==> config.mk <==
export PLATFORM = ihp-sg13g2
export DESIGN_NAME = lsu_mem_port
export DESIGN_NICKNAME = d
export VERILOG_FILES = /design/src/rtl/lsu_mem_port.sv
export SDC_FILE = /design/constraint.sdc
export NUM_CORES = 1
export LEC_CHECK = 0
export BUFFER_PORTS_ARGS = -buffer_cell sg13g2_buf_2
export CAP_MARGIN = 40
export CORE_MARGIN = 18
export CORE_UTILIZATION = 56
export CTS_BUF_LIST = sg13g2_buf_8
export DETAILED_ROUTE_END_ITERATION = 7
export PLACE_DENSITY = 0.89
export SLEW_MARGIN = 20
export SYNTH_ARGS = -nofsm -noshare
export SYNTH_HDL_FRONTEND = slang
export SYNTH_SLANG_ARGS = --single-unit
==> constraint.sdc <==
create_clock -name clk -period 1.3 [get_ports clk]
set_input_delay 0.195 -clock clk [delete_from_list [all_inputs] [get_ports clk]]
set_output_delay 0.195 -clock clk [all_outputs]
set_load 0.05 [all_outputs]
==> src/rtl/lsu_mem_port.sv <==
// MEM-stage load/store initiator for a word-addressed async-read data memory.
// Optional LSU_ALIGN_CHECK_EN enables alignment/range/size error responses.
module lsu_mem_port #(
    parameter int XW = 32,
    parameter int DW = 32,
    parameter int AW = 7
) (
    input  logic          clk,
    input  logic          rst,
    input  logic          req_valid,
    output logic          req_ready,
    input  logic          req_store,
    input  logic [1:0]    req_size,
    input  logic          req_unsigned,
    input  logic [XW-1:0] req_addr,
    input  logic [DW-1:0] req_wdata,
    output logic          rsp_valid,
    output logic [DW-1:0] rsp_rdata,
    output logic          rsp_err,
    output logic [AW-1:0] mem_addr,
    output logic          mem_we,
    output logic [DW-1:0] mem_wdata,
    input  logic [DW-1:0] mem_rdata,
    output logic [1:0]    dbg_state
);

    localparam logic [1:0] S_IDLE     = 2'd0;
    localparam logic [1:0] S_ACCESS   = 2'd1;
    localparam logic [1:0] S_MERGE_WR = 2'd2;
    localparam logic [1:0] S_RESP     = 2'd3;

    // Handshake: a request is taken on a rising edge where req_valid and
    // req_ready are both high; req_ready is high only in IDLE outside reset.
    logic [1:0]    r_state;
    logic          r_store;
    logic [1:0]    r_size;
    logic          r_unsigned;
    logic [1:0]    r_lane;
    logic [DW-1:0] r_wdata;
    logic          r_err;
    logic [DW-1:0] r_ld_data;
    logic [AW-1:0] r_mem_addr;
    logic          r_mem_we;
    logic [DW-1:0] r_mem_wdata;
    logic          r_rsp_valid;
    logic [DW-1:0] r_rsp_rdata;
    logic          r_rsp_err;

    logic          w_accept;
    logic          w_err;
    logic [1:0]    w_size;
    logic [1:0]    w_lane;
    logic [DW-1:0] w_merged;
    logic [DW-1:0] w_ld;
    logic [7:0]    w_byte;
    logic [15:0]   w_half;

    assign req_ready = (r_state == S_IDLE) && !rst;
    assign w_accept  = req_valid && req_ready;

`ifdef LSU_ALIGN_CHECK_EN
    assign w_size = req_size;
    assign w_lane = req_addr[1:0];
    assign w_err  = (|req_addr[XW-1:AW+2]) || (req_size == 2'b11)
                 || (req_size == 2'b01 && req_addr[0])
                 || (req_size == 2'b10 && req_addr[1:0] != 2'b00);
`else
    logic w_unused_addr;
    assign w_unused_addr = |req_addr[XW-1:AW+2];
    // Reserved size behaves as a word; misaligned lanes are rounded down.
    assign w_size = (req_size == 2'b11) ? 2'b10 : req_size;
    assign w_lane = (w_size == 2'b00) ? req_addr[1:0] :
                    (w_size == 2'b01) ? {req_addr[1], 1'b0} : 2'b00;
    assign w_err  = 1'b0;
`endif

    assign w_byte = mem_rdata[{r_lane, 3'b000} +: 8];
    assign w_half = mem_rdata[{r_lane[1], 4'b0000} +: 16];

    always_comb begin
        w_merged = mem_rdata;
        if (r_size == 2'b00)
            w_merged[{r_lane, 3'b000} +: 8] = r_wdata[7:0];
        else
            w_merged[{r_lane[1], 4'b0000} +: 16] = r_wdata[15:0];
    end

    always_comb begin
        case (r_size)
            2'b00:   w_ld = {{(DW-8){!r_unsigned && w_byte[7]}}, w_byte};
            2'b01:   w_ld = {{(DW-16){!r_unsigned && w_half[15]}}, w_half};
            default: w_ld = mem_rdata;
        endcase
    end

    always_ff @(posedge clk) begin
        if (rst) begin
            r_state     <= S_IDLE;
            r_store     <= 1'b0;
            r_size      <= 2'b00;
            r_unsigned  <= 1'b0;
            r_lane      <= 2'b00;
            r_wdata     <= '0;
            r_err       <= 1'b0;
            r_ld_data   <= '0;
            r_mem_addr  <= '0;
            r_mem_we    <= 1'b0;
            r_mem_wdata <= '0;
            r_rsp_valid <= 1'b0;
            r_rsp_rdata <= '0;
            r_rsp_err   <= 1'b0;
        end else begin
            r_rsp_valid <= 1'b0;
            case (r_state)
                S_IDLE: begin
                    if (w_accept) begin
                        r_store    <= req_store;
                        r_size     <= w_size;
                        r_unsigned <= req_unsigned;
                        r_lane     <= w_lane;
                        r_wdata    <= req_wdata;
                        r_err      <= w_err;
                        r_ld_data  <= '0;
                        if (w_err) begin
                            r_state <= S_RESP;
                        end else begin
                            r_state    <= S_ACCESS;
                            r_mem_addr <= req_addr[AW+1:2];
                            if (req_store && w_size == 2'b10) begin
                                r_mem_we    <= 1'b1;
                                r_mem_wdata <= req_wdata;
                            end
                        end
                    end
                end
                S_ACCESS: begin
                    if (!r_store) begin
                        r_ld_data <= w_ld;
                        r_state   <= S_RESP;
                    end else if (r_size == 2'b10) begin
                        r_mem_we <= 1'b0;
                        r_state  <= S_RESP;
                    end else begin
                        // Sub-word store: this cycle was the read half of RMW.
                        r_mem_wdata <= w_merged;
                        r_mem_we    <= 1'b1;
                        r_state     <= S_MERGE_WR;
                    end
                end
                S_MERGE_WR: begin
                    r_mem_we <= 1'b0;
                    r_state  <= S_RESP;
                end
                default: begin
                    r_rsp_valid <= 1'b1;
                    r_rsp_rdata <= r_ld_data;
                    r_rsp_err   <= r_err;
                    r_state     <= S_IDLE;
                end
            endcase
        end
    end

    assign rsp_valid = r_rsp_valid;
    assign rsp_rdata = r_rsp_rdata;
    assign rsp_err   = r_rsp_err;
    assign mem_addr  = r_mem_addr;
    assign mem_we    = r_mem_we;
    assign mem_wdata = r_mem_wdata;
    assign dbg_state = r_state;

endmodule

==> metrics.csv <==
metric,value,unit
status,"complete, but fails checks",
violations,fanout limit,
cap_violations,0,
power.leakage,482,nW
worstPathRequired,1.46,ns
cts_tree,done,
grt_overflow,0,
syn-mean-instance-area,16.5,sq um
wl_metal3,13.6,mm
holdWs,0.0547,ns
root_buffer,buf_8,
vias_per_cell,6.34,
drt_wl_total,32.5,mm
antenna_left,0,
irDropWorstVdd,20.2,mV
grtUsageTotal,12.2,%
hold_depth,3,
rrSetupSlack,0.04,ns
tap_cells,0,
die_h,188,um
start_kind,flip-flop,
finalMaxSlewViolations,0,
pre_cts_ws,0.0226,ns
max_freq,0.793,GHz
cts_buffers,49,
port_buffers,155,
p_total,11.2,mW
crit_path_end_kind,flip-flop,
crit_arrival,1.42,ns
finClkSkew,0.0107,ns
io_pins,180,
final_cells,1153,
hold_viol_final,0,
antenna_found_initial,0,
worstHoldEndpoint,mem_addr[2],
hpwl,25.1,mm
hp-class,input port to flip-flop,
dr.pass1.iters,5,
seq_area_frac_synth,49.1,%
drv_fanout,1,
critical_path_class,flip-flop to flip-flop,
min_from,req_addr[4],
yosysUniqueCellTypes,32,
reg2reg_depth,6,
layout_commonest_cell,buf_2,
syn_inst,778,
die-area,35200,sq um
antenna_cells,0,
grt_pass1_vias,7208,
cp_max_fo,7,
layout.nets,1257,
fin_ws,0.0391,ns
worst_pin_slew,0.385,ns
r2r-end,r_ld_data[19],
core.rowCount,39,
dr_total_vias,7314,
routabilityCongestion,0.571,
r2r_start,dbg_state[0],
syn-cell-area,12900,sq um
htreeDepth,5,
final_cell_mix,"buf_2, tiehi, dfrbpq_1",
grt_pass1_wl,49.2,mm
setup_viol,0,
clkTransAtPathRegs,0.03,ns
period_share,97.0,%
layout_min_cycle_time,1.26,ns
fillers,934,
wire_per_inst,28.2,um
p_per_area,674,nW/um^2
max_slew_margin,84.7,%
drcViolationCount,0,
grt_max_degree,17,
cts_buffer_depth,3,
core,22300,sq um
synthToLayoutAreaGrowth,29.0,%
cts_sinks,129,
initial_core_util,57.8,%
dp.cells,1096,
ys_warn_count,1,
dieWidth,188,um
drtIter0Drc,840,
clk_latency,0.31,ns
wl_metal2,15.7,mm
wl_metal4,3.25,mm
yosys_register_bits,129,
drive_gt1_share,22.5,%
-- critical path: stages (launching register included) --
cell and delay (ns):
dfrbpq_2 0.22, nor2b_2 0.15, buf_1 0.11, and2_1 0.17, buf_1 0.16, a221oi_1 0.13, a221oi_1 0.18
-- cells by family (layout without fill, tap and decap cells) --
| group | after synthesis | after routing | share of synthesized area (%) |
|---|---|---|---|
| AO/OA/AOI/OAI | 274 | 274 | 24.6 |
| AND/OR/NAND/NOR | 180 | 180 | 12.5 |
| buffers and inverters | 174 | 421 | 11.0 |
| flip-flops | 129 | 129 | 49.1 |
| multiplexers | 19 | 19 | 2.68 |
| other | 2 | 130 | 0.113 |
-- sequential cells by signal, summed over array words and instances (netlist names) --
name,count
mem_wdata,32
r_ld_data,32
rsp_rdata,32
r_wdata,16
mem_addr,7
dbg_state,2
r_lane,2
r_size,2
mem_we,1
r_store,1
r_unsigned,1
rsp_valid,1
-- worst max-delay path by stage --
stage | startpoint | slack [ns] | depth (start not counted) | to
final | dbg_state[0] | 0.04 | 6 | r_ld_data[19]
after global routing | dbg_state[1] | -0.02 | 5 | r_ld_data[19]
after floorplan | dbg_state[0] | 0.09 | 6 | r_ld_data[21]
after global placement | r_size[1] | 0.06 | 5 | mem_wdata[5]
after detailed placement | r_size[1] | 0.02 | 5 | mem_wdata[6]
after CTS | r_size[1] | 0.002 | 5 | mem_wdata[6]
-- per-layer routing --
layer   vias to the layer above  global-route usage (%)
Metal1                     3573                       -
Metal2                     3291                    30.6
Metal3                      448                    18.1
Metal4                        2                    1.60
Metal5                        -                       0
-- area by class of cell --
type / instances / area, sq um / area share (%)
inverter: 84 / 459 / 2.76
clock inverter: 1 / 5.44 / 0.0328
timing repair buffer: 287 / 2580 / 15.5
sequential: 129 / 6320 / 38.1
clock buffer: 49 / 1160 / 6.96
tie: 130 / 943 / 5.68
multi-input combinational: 473 / 5140 / 30.9
-- power breakdown --
| group | internal [mW] | switching [mW] |
|---|---|---|
| clock | 2.75 | 1.31 |
| combinational | 0.468 | 0.813 |
| sequential | 5.73 | 0.110 |
-- per-stage QoR --
stage	instance area, sq um	setup TNS [ns]	util [%]
global placement	15400	0	68.9
CTS	16500	0	74.1
detailed placement	15400	0	68.9
floorplan	13800	0	-
finish	16600	0	74.5
global route	16600	-0.0190	74.5
-- cell usage after synthesis (all sizes together) --
cell type  number  area share, %
mux2           19            2.7
nand2b         11           0.78
nor3           11           0.83
dfrbpq        129             49
o21ai          85            6.0
tielo           1          0.056
and3            5           0.49
and2           11           0.78
nand3           9           0.63
a21o           15            1.5
buf            90            7.4
a22oi          58            4.9
nor2b          13            1.0
nand4          16            1.4
or2             1          0.070
and4            1           0.11
nand3b          9           0.89
tiehi           1          0.056
nand2          64            3.6
a221oi         97             11
inv            84            3.6
nor2           21            1.2
a21oi          19            1.3
nor4            8           0.68
-- timing repair --
item,in CTS,in global routing
setup endpoints to repair,1,49
setup buffers,1,6
pin swaps,0,3
hold endpoints to repair,0,0
hold buffers,0,0
resized for setup,1,12
(Power assumes the default switching activity.)
